### src/rtl/quant_packer.sv
// rtl/quant_packer.sv - packs variable-width requantized samples into 16-bit words behind a FWFT FIFO
module quant_packer #(
  parameter int FIFO_DEPTH = 4
) (
  input  logic        clock,
  input  logic        reset,
  input  logic [4:0]  Nquant,
  input  logic [17:0] datain,
  input  logic        endatain,
  input  logic        flush,
  output logic [15:0] dataout,
  output logic        dataout_valid,
  input  logic        dataout_ready,
  output logic        overflow
);

  localparam int AW = (FIFO_DEPTH > 1) ? $clog2(FIFO_DEPTH) : 1;
  localparam logic [AW:0] C_DEPTH = (AW + 1)'(FIFO_DEPTH);

  typedef enum logic {ST_ACCUM, ST_FLUSH_PEND} state_t;

  state_t       r_state;
  logic [47:0]  r_acc;
  logic [5:0]   r_bitcnt;
  logic         r_overflow;

  logic [15:0]  r_mem [FIFO_DEPTH];
  logic [AW-1:0] r_wptr;
  logic [AW-1:0] r_rptr;
  logic [AW:0]  r_count;

  logic [4:0]   w_n;
  logic [17:0]  w_din_mask;
  logic         w_app;
  logic         w_pop;
  logic         w_can_push;
  logic         w_drain;
  logic         w_pad;
  logic         w_push;
  logic [5:0]   w_after;
  logic [6:0]   w_sum;
  logic         w_take;
  logic [5:0]   w_cnt_next;
  logic [15:0]  w_drain_word;
  logic [15:0]  w_pad_word;
  logic [15:0]  w_push_word;

  // Widths above 18 saturate; zero width turns the strobe into a no-op.
  always_comb begin
    w_n = Nquant;
    if (Nquant > 5'd18) begin
      w_n = 5'd18;
    end
  end

  assign w_din_mask = datain & (18'h3FFFF >> (5'd18 - w_n));
  assign w_app      = endatain && (w_n != 5'd0);

  assign w_pop      = (r_count != '0) && dataout_ready;
  assign w_can_push = (r_count != C_DEPTH) || w_pop;

  assign w_drain    = (r_bitcnt >= 6'd16) && w_can_push;
  assign w_after    = r_bitcnt - (w_drain ? 6'd16 : 6'd0);
  assign w_sum      = {1'b0, w_after} + {2'b00, w_n};
  assign w_take     = w_app && (w_sum <= 7'd48);

  // Padding only fires on a strobe-free cycle so a coincident sample is never split.
  assign w_pad      = (r_state == ST_FLUSH_PEND) && (r_bitcnt != 6'd0) &&
                      (r_bitcnt < 6'd16) && !endatain && w_can_push;
  assign w_push     = w_drain || w_pad;

  assign w_cnt_next = w_pad ? 6'd0 : (w_take ? w_sum[5:0] : w_after);

  // Oldest unsent bit sits at acc[bitcnt-1]; bits above it are stale and ignored.
  assign w_drain_word = 16'(r_acc >> (r_bitcnt - 6'd16));
  assign w_pad_word   = 16'(r_acc << (6'd16 - r_bitcnt));
  assign w_push_word  = w_drain ? w_drain_word : w_pad_word;

  always_ff @(posedge clock) begin
    if (reset) begin
      r_state    <= ST_ACCUM;
      r_acc      <= '0;
      r_bitcnt   <= '0;
      r_overflow <= 1'b0;
    end else begin
      r_bitcnt <= w_cnt_next;
      if (w_take) begin
        r_acc <= (r_acc << w_n) | {30'b0, w_din_mask};
      end
      if (w_app && !w_take) begin
        r_overflow <= 1'b1;
      end
      case (r_state)
        ST_ACCUM: begin
          if (flush && (w_cnt_next != 6'd0)) begin
            r_state <= ST_FLUSH_PEND;
          end
        end
        ST_FLUSH_PEND: begin
          if (w_cnt_next == 6'd0) begin
            r_state <= ST_ACCUM;
          end
        end
        default: r_state <= ST_ACCUM;
      endcase
    end
  end

  // Full FIFO may still accept a word when the head leaves in the same cycle.
  always_ff @(posedge clock) begin
    if (reset) begin
      r_wptr  <= '0;
      r_rptr  <= '0;
      r_count <= '0;
    end else begin
      if (w_push) begin
        r_mem[r_wptr] <= w_push_word;
        r_wptr        <= r_wptr + 1'b1;
      end
      if (w_pop) begin
        r_rptr <= r_rptr + 1'b1;
      end
      case ({w_push, w_pop})
        2'b10:   r_count <= r_count + 1'b1;
        2'b01:   r_count <= r_count - 1'b1;
        default: r_count <= r_count;
      endcase
    end
  end

  assign dataout_valid = (r_count != '0);
  assign dataout       = dataout_valid ? r_mem[r_rptr] : 16'h0000;
  assign overflow      = r_overflow;

endmodule
### config.mk
export PLATFORM = asap7
export DESIGN_NAME = quant_packer
export DESIGN_NICKNAME = d
export VERILOG_FILES = /design/src/rtl/quant_packer.sv
export SDC_FILE = /design/constraint.sdc
export NUM_CORES = 1
export LEC_CHECK = 0
export BUFFER_PORTS_ARGS = -buffer_cell BUFx2_ASAP7_75t_R
export CAP_MARGIN = 20
export CELL_PAD_IN_SITES_DETAIL_PLACEMENT = 1
export CELL_PAD_IN_SITES_GLOBAL_PLACEMENT = 2
export CORE_AREA = 0.5 0.5 21.8 22
export CORNER = TC
export DETAILED_ROUTE_END_ITERATION = 12
export DIE_AREA = 0 0 22.3 22.5
export PLACE_DENSITY_LB_ADDON = 0.1
export SYNTH_ARGS = -nofsm -noshare
export SYNTH_HDL_FRONTEND = slang
export SYNTH_SLANG_ARGS = --single-unit
### constraint.sdc
# times in ps, capacitances in fF
create_clock -name clock -period 620 [get_ports clock]
set_clock_uncertainty 10 [all_clocks]
set_input_delay 124 -clock clock [delete_from_list [all_inputs] [get_ports clock]]
set_output_delay 124 -clock clock [all_outputs]
set_load 5 [all_outputs]
==> results of run 1 <==
==> layer usage <==
metal / vias to the layer above / GRT usage, %
M1: 5942 / -
M2: 8778 / 30.8
M3: 641 / 28.0
M4: 84 / 2.51
M5: 0 / 2.42
M6: 0 / 0
M7: - / 0
==> power breakdown <==
part / internal [mW] / total, mW / switching (mW)
Combinational: 0.371 / 0.718 / 0.347
Clock: 0.265 / 0.398 / 0.133
Sequential: 0.367 / 0.436 / 0.0694
==> cells in the final DEF, fill, tap and decap left out, drive strengths merged, types with 6 or more instances in the layout <==
| cell | synthesis | final |
|---|---|---|
| AO21 | 165 | 165 |
| OA21 | 181 | 181 |
| AO221 | 27 | 27 |
| OA211 | 198 | 198 |
| OA22 | 6 | 6 |
| AO32 | 16 | 16 |
| NOR2 | 35 | 35 |
| XNOR2 | 14 | 14 |
| NAND2 | 170 | 170 |
| AND3 | 110 | 110 |
| OR2 | 34 | 34 |
| BUF | 153 | 130 |
| AOI211 | 30 | 30 |
| AOI21 | 17 | 17 |
| OR3 | 146 | 146 |
| INV | 96 | 105 |
| AND2 | 68 | 68 |
| OAI21 | 17 | 17 |
| DFFHQN | 129 | 129 |
==> kinds of logic after synthesis <==
logic type / after synthesis
AO/OA/AOI/OAI: 674
flip-flops: 129
XOR/XNOR: 18
buffers and inverters: 249
adder cells (fa/ha/maj): 2
AND/OR/NAND/NOR: 576
==> state kept, by name, indices dropped and copies added, names as in the netlist, named ones only <==
name	cells
r_mem	64
r_count	3
r_state	1
r_acc	48
r_wptr	2
overflow	1
r_rptr	2
r_bitcnt	6
==> cell type report <==
cell class	count	area, um2	share of cell area (%)
timing repair buffer	107	9.75	5.03
clock inverter	9	0.919	0.474
tap	158	4.61	2.38
multi-input combinational	1270	129	66.7
clock buffer	23	7.38	3.80
sequential	129	37.7	19.4
inverter	96	4.21	2.17
==> worst paths after layout <==
path	startpoint	to	slack, ps	depth (start not counted)
worst max-delay path	flop	dataout[10]	101	5
worst min-delay path	r_mem[3][9]	r_mem[3][9]	56	2
worst max register to register	r_bitcnt[0]	r_mem[0][10]	120	9
worst min register to register	r_mem[3][9]	r_mem[3][9]	56	2
==> worst reg2reg max path, stage delays in order, from the launching register on <==
cell and delay (ps):
DFFHQNx2 73, BUFx6f 44, AND3x1 50, AND2x2 37, OR5x1 73, AND2x2 42
OR4x1 40, BUFx3 46, NAND2x1 46, OA21x2 25
==> stage by stage <==
stage / power [mW] / std cells / utilization (%) / hold WS [ps]
floorplan: 1.05 / 1648 / - / 52.6
global placement: 1.16 / 1760 / 41.0 / 55.6
detailed placement: 1.16 / 1760 / 41.0 / 55.4
CTS: 1.56 / 1792 / 42.8 / 56.0
global route: 1.61 / 1792 / 42.8 / 57.5
finish: 1.55 / 1792 / 42.8 / 55.6
==> metrics.md, run 1 <==
| Metric | Value |
|---|---|
| Syn nets | between 1,500 and 2,000 |
| WL M4 | about 310 um |
| Post-synthesis xor/xnor area fraction | between 1.5 and 2% |
| HPWL after DPL | 4.14 mm |
| GPL Wtd Cong | 0.588 |
| Top-count cell post-synth | OA211x2 |
| DIE HEIGHT | ~23 um |
| Final Cycle Share | 83.7% |
| Post-synth ARST share | 0% |
| Post-synth top area cell | DFFHQNx1 |
| Share of cells above drive strength 1 | roughly two fifths |
| Setup WS pre-CTS | 23.5 ps |
| Uppermost layer routed | M5 |
| Hold Vio Cnt, Final | 0 |
| Drt pass-1 iters | 4 |
| Crit path max-delay family | flip-flops |
| Starting density of the core | 40.4% |
| Antenna-violating nets left | 0 |
| Worst-path clk slew | 13 ps |
| Buffers on Ports | 45 |
| Crit path max fanout | 34 |
| Design area | about 190 um2 |
| Total Routing Usage GR | about an eighth |
| Worst slew margin | 25.8% |
| Req. time, crit path | 486 ps |
| Area Overhead vs Synth | 6.06% |
| Final setup violation count | 0 |
| Crit-path slowest cell | DFFHQNx2 |
| Crit path kind | reg -> out |
| Core area | approximately 450 um2 |
| Residual DRC | 0 |
| Number of global-route vias before repair | approximately 14,000 |
| Crit path launch type | flop |
| CTS sink cnt | ~130 |
| First-pass GRT wire length | roughly 8.2 mm |
| Final setup margin | 101 ps |
| MaxCap Viol Count | 0 |
| Gates resized, CTS repair | 0 |
| RSZ-0062 raised after global routing | false |
| Crit end category | output port |
| CP Cell Sequence | BUFx6f, NAND2x1, OA211x2, OA21x2, BUFx2 |
| Final setup TNS | 0 ps |
| Slowest stage delay, CP | 118 ps |
| Hold buffer count at CTS | 0 |
| Synth Warn # | 1 |
| Routed M2 length | between 2 and 2.5 mm |
| WL M3 | about 2.8 mm |
| Main combinational cell family by area after synthesis | compound AO/OA/AOI/OAI gates |
| Clk buf depth | 2 |
| Row count | 79 |
| # IOs | 46 |
| Die area | 502 um2 |
| Lkg Pwr | around 170 nW |
| Worst path buffer plus inverter count | 2 |
| Die X-Extent | 22.3 um |
| Via-to-Cell Ratio | roughly 8.6 |
| Largest net degree at the start of global routing | 75 |
| Prevailing post-synth register cell | DFFHQNx1 |
| Worst vdd ir | 0.00530 V |
| Ranking of synthesized cells by area | DFFHQNx1 (21%), OA211x2 (13%), OA21x2 (10%) |
| Measured slew at the worst slew-check pin | between 200 and 250 ps |
| Adder-Cell Fraction of Synth Area | less than 1% |
| Hold Crit Class | reg -> reg |
| Avg WL per Cell | just over 3 um |
| NumNets Final | ~1,700 |
| Final min period | a little over 500 ps |
| PD cells | about 8000 nW/um2 |
| Outcome | finished clean |
| Iter 0 DRT Violations | 477 |
| Post-DP Area | between 150 and 200 um2 |
| Register bit total from synthesis | approximately 130 |
| CTS tree | done |
| Syn avg cell area | between 0.1 and 0.15 um2 |
| CTS root buf | BUFx8 |
| Sequential share of the synthesized area | just over 20% |
| Simple-gate share of the synthesized area | between 20 and 30% |
| Diode count | 0 |
| Clock latency on the worst-skew pair | 83 ps |
| Share of the synthesized area in the top cell type | about a fifth |
| Layout fillers | ~3,000 |
| Compound-Gate Fraction of Synth Area | around two fifths |
| Post-synthesis cell type count | 42 |
| Grt ovf | 0 |
| Fmax | between 1500 and 2000 MHz |
| Synth cell count leaders | OA211x2 (198), OA21x2 (181), NAND2x1 (169) |
| Total setup buffers inserted after CTS | 0 |
| Critical Path AT | between 300 and 400 ps |
| TritonCTS Buffers | 17 |
| H-tree depth | 4 |
| Drt total wl | 5.51 mm |
| Final max-slew violation count | 0 |
| Post-synthesis cell count | around 1,600 |
| Vias | 15,400 |
| Mapped cell area | 183 um2 |
(Power assumes the default switching activity.)
==> run 2: changes to the inputs <==
--- a/config.mk
+++ b/config.mk
@@ -5,14 +5,15 @@
 export SDC_FILE = /design/constraint.sdc
 export NUM_CORES = 1
 export LEC_CHECK = 0
+export ABC_AREA = 1
 export BUFFER_PORTS_ARGS = -buffer_cell BUFx2_ASAP7_75t_R
 export CAP_MARGIN = 20
 export CELL_PAD_IN_SITES_DETAIL_PLACEMENT = 1
 export CELL_PAD_IN_SITES_GLOBAL_PLACEMENT = 2
-export CORE_AREA = 0.5 0.5 21.8 22
+export CORE_AREA = 0.5 0.5 22.1 22.3
 export CORNER = TC
 export DETAILED_ROUTE_END_ITERATION = 12
-export DIE_AREA = 0 0 22.3 22.5
+export DIE_AREA = 0 0 22.6 22.8
 export PLACE_DENSITY_LB_ADDON = 0.1
 export SYNTH_ARGS = -nofsm -noshare
 export SYNTH_HDL_FRONTEND = slang
==> constraint.sdc (replaced) <==
# times in ps, capacitances in fF
create_clock -name clock -period 526 [get_ports clock]
set_clock_uncertainty 10 [all_clocks]
set_input_delay 105.2 -clock clock [delete_from_list [all_inputs] [get_ports clock]]
set_output_delay 105.2 -clock clock [all_outputs]
set_load 5 [all_outputs]
==> run 2 against run 1 <==
  * Flip-flop and latch count unchanged
  * Synthesized cell count up 5.5%
  * Wire length down 7.1%
  * Critical path type is now reg -> reg
  * Largest power group unchanged
  * Highest routed layer unchanged
==> metrics.md, run 2 <==
| Metric | Value |
|---|---|
| Row count | 80 (+1.3%) |
| Syn nets | 1,767 (+5.4%) |
| Total setup buffers inserted after CTS | 0 (unchanged) |
| Crit path launch type | flop |
| Largest register FFs | 64 (unchanged) |
| Worst reg2reg startpoint | r_bitcnt[0] |
| Hold Crit Class | in -> reg |
| Area Overhead vs Synth | 5.67% |
| Avg WL per Cell | 2.72 um (-12%) |
| Drt total wl | 5.12 mm (-7.1%) |
| Min-delay src | datain[0] |
| Diode count | 0 (unchanged) |
| Drt pass-1 iters | 3 (-1) |
| Prevailing post-synth register cell | DFFHQNx1 |
| Crit path kind | reg -> reg |
| Largest net degree at the start of global routing | 72 (-4.0%) |
| Switch Pwr | 694 uW (+26%) |
| Syn avg cell area | 0.106 um2 (-4.1%) |
| Layout fillers | 3,198 (+5.9%) |
| Final Non-Filler Cells | 1,884 (+5.1%) |
| Die X-Extent | 22.6 um (+1.3%) |
| Most frequent cells in the layout | AO21x1 (343), NOR2x1 (206), AOI21x1 (167) |
| Reg-to-reg setup timing slack | 49 ps (-71 ps) |
| Int Power | 1.11 mW (+11%) |
| # IOs | 46 (unchanged) |
| Worst slew margin | 26.8% (+1.0 points) |
| GPL Wtd Cong | 0.598 (+1.6%) |
| H-tree depth | 4 (unchanged) |
| Hold Vio Cnt, Final | 0 (unchanged) |
| Placed cells | 1,852 (+5.2%) |
| Slowest stage delay, CP | 89 ps (-29 ps) |
| Vias | 14,500 (-6.4%) |
| Combinational cell fraction of total power | 46.6% (+0.3 points) |
| Worst vdd ir | 0.00531 V (+0.18%) |
| Fmax | 2100 MHz |
| Final Cycle Share | approximately nine tenths |
| Register bit total from synthesis | 129 (unchanged) |
| Reg power frac | 27.2% (-0.9 points) |
| Sw frac | 38.5% (+3.0 points) |
| Hold worst-path end | r_acc[0] |
| Crit end category | flop |
| First-pass GRT wire length | 7.67 mm (-5.9%) |
| CP Cell Sequence | BUFx10, AND2x2, AO21x1, NOR2x1, AO21x1, NOR2x1, AO21x1, NAND2x1, AND3x1, OAI21x1, AOI21x1, NOR2x1, AOI21x1 |
| NumNets Final | 1,740 (+5.5%) |
| Critical Path AT | 532 ps (+147 ps) |
| Share of cells above drive strength 1 | 23.8% (-17 points) |
| Final setup TNS | 0 ps (unchanged) |
| PD cells | 9230 nW/um2 (+15%) |
| Post-synth top area cell | DFFHQNx1 |
| Final min period | between 400 and 500 ps |
| Post-synthesis cell count | 1,738 (+5.5%) |
| Synth Warn # | 1 (unchanged) |
| Sequential cell area | 37.7 um2 (about the same) |
| Antenna-violating nets left | 0 (unchanged) |
| Top-count cell post-synth | AO21x1 |
| Final Power | 1.80 mW (+16%) |
| Clk buf depth | 2 (unchanged) |
| Residual DRC | 0 (unchanged) |
| Buffers on Ports | 45 (unchanged) |
| CTS sink cnt | 129 (unchanged) |
| Die area | 515 um2 (+2.7%) |
| Clock power share | 26.1% (+0.5 points) |
| Via-to-Cell Ratio | 7.68 (-11%) |
| Area of the multi-input gates | 130 um2 (+0.12%) |
| Gates resized, CTS repair | 0 (unchanged) |
| Share of the synthesized area in the top cell type | 20.4% (-0.23 points) |
| Mapped cell area | 185 um2 (+1.1%) |
| Core area | 465 um2 (+2.8%) |
| Worst r2r dst | r_mem[1][15] |
| WL M4 | 223 um (-28%) |
| Final max-slew violation count | 0 (unchanged) |
| HPWL after DPL | 4.00 mm (-3.2%) |
| Req. time, crit path | 581 ps (+95 ps) |
| Worst-path clk slew | 14 ps (about the same) |
| Crit path max-delay family | simple AND/OR/NAND/NOR gates |
| CTS root buf | BUFx8 |
| TritonCTS Buffers | 17 (unchanged) |
| CTS tree | done |
| Starting density of the core | 39.7% (-0.67 points) |
| Ranking of synthesized cells by area | DFFHQNx1 (20%), AO21x1 (16%), AOI21x1 (11%) |
| Outcome | finished clean |
| Number of global-route vias before repair | 13,300 (-3.7%) |
| DIE HEIGHT | 22.8 um (+1.3%) |
| Hold path depth | 2 (unchanged) |
| Post-synthesis cell type count | 39 (-7.1%) |
| Clock latency on the worst-skew pair | 83 ps (about the same) |
| Crit-path slowest cell | DFFHQNx3 |
| Final setup violation count | 0 (unchanged) |
| Iter 0 DRT Violations | 302 (-37%) |
| RSZ-0062 raised after global routing | false |
| Measured slew at the worst slew-check pin | 234 ps (-3.30 ps) |
| Biggest regs | r_mem (64), r_acc (48), r_bitcnt (6) |
| Most common cell after layout, fill and taps aside | AO21x1 |
| Largest Register | r_mem |
| Post-synth ARST share | 0% (unchanged) |
| Lkg Pwr | 170 nW (+0.50%) |
| Routed M2 length | 2.28 mm (+0.35%) |
| Crit path max fanout | 71 (+110%) |
| Worst path buffer plus inverter count | 1 (-1) |
| Hold buffer count at CTS | 0 (unchanged) |
| MaxCap Viol Count | 0 (unchanged) |
| Sequential share of the synthesized area | 20.4% (-0.23 points) |
| Synth cell count leaders | AO21x1 (343), NOR2x1 (206), AOI21x1 (167) |
| Cells on worst reg2reg path | 13 (+4) |
| Grt ovf | 0 (unchanged) |
| Total Routing Usage GR | 11.9% (-1.3 points) |
| WL M3 | 2.56 mm (-9.7%) |
==> run 2: area by class of cell <==
class / count / share of cell area (%)
repair buffers: 85 / 3.86
inverters: 149 / 3.49
clock inverters: 7 / 0.829
multi-input cells: 1329 / 66.3
flip-flops and latches: 129 / 19.3
clock buffers: 25 / 3.84
well taps: 160 / 2.39
==> run 2: power groups by stage <==
stage               Clock, mW  Sequential [mW]  Combinational, mW
finish                  0.471            0.491              0.841
global route            0.487            0.496              0.883
CTS                     0.476            0.491              0.846
detailed placement          0            0.500              0.844
global placement            0            0.498              0.839
floorplan                   0            0.488              0.733
==> run 2: how the worst max path moves through the flow <==
stage                            from            to  slack [ps]  depth (start not counted)
after floorplan             Nquant[4]       r_state           3                         18
after global placement      Nquant[1]       r_state          13                         15
after detailed placement    Nquant[1]     r_acc[34]           6                         15
after CTS                  r_count[0]   dataout[12]          43                          4
after global routing       r_count[0]   dataout[12]          26                          4
final                     r_bitcnt[0]  r_mem[1][15]          49                         13
==> run 2: routing by layer <==
layer / vias up / part of all wire (%) / track usage [%]
M1: 5780 / - / -
M2: 8211 / 45 / 29.6
M5: 0 / 1.1 / 1.64
M7: - / 0 / 0
M6: 0 / 0 / 0
M4: 45 / 4.4 / 1.90
M3: 428 / 50 / 24.6
==> run 2: cells by family (layout without fill, tap and decap cells) <==
group / count (synthesis) / in the layout / share of synthesized area [%]
AOI/OAI and AO/OA: 707 / 707 / 39.5
and+or+nand+nor: 609 / 609 / 29.4
buffers and inverters: 280 / 266 / 9.59
DFF: 129 / 129 / 20.4
xor gates and xnor gates: 12 / 12 / 1.04
adders and majority gates: 1 / 1 / 0.110
==> run 2: per-stage QoR <==
step	util [%]	hold WS (ps)	setup slack (ps)	cell area [um2]
2_1_floorplan	-	52.0	2.66	185
3_3_place_gp	40.0	54.5	12.9	186
3_5_place_dp	40.0	55.2	6.14	186
4_1_cts	42.0	36.5	42.7	195
5_1_grt	42.0	35.8	25.7	195
6_report	42.0	38.1	48.9	195
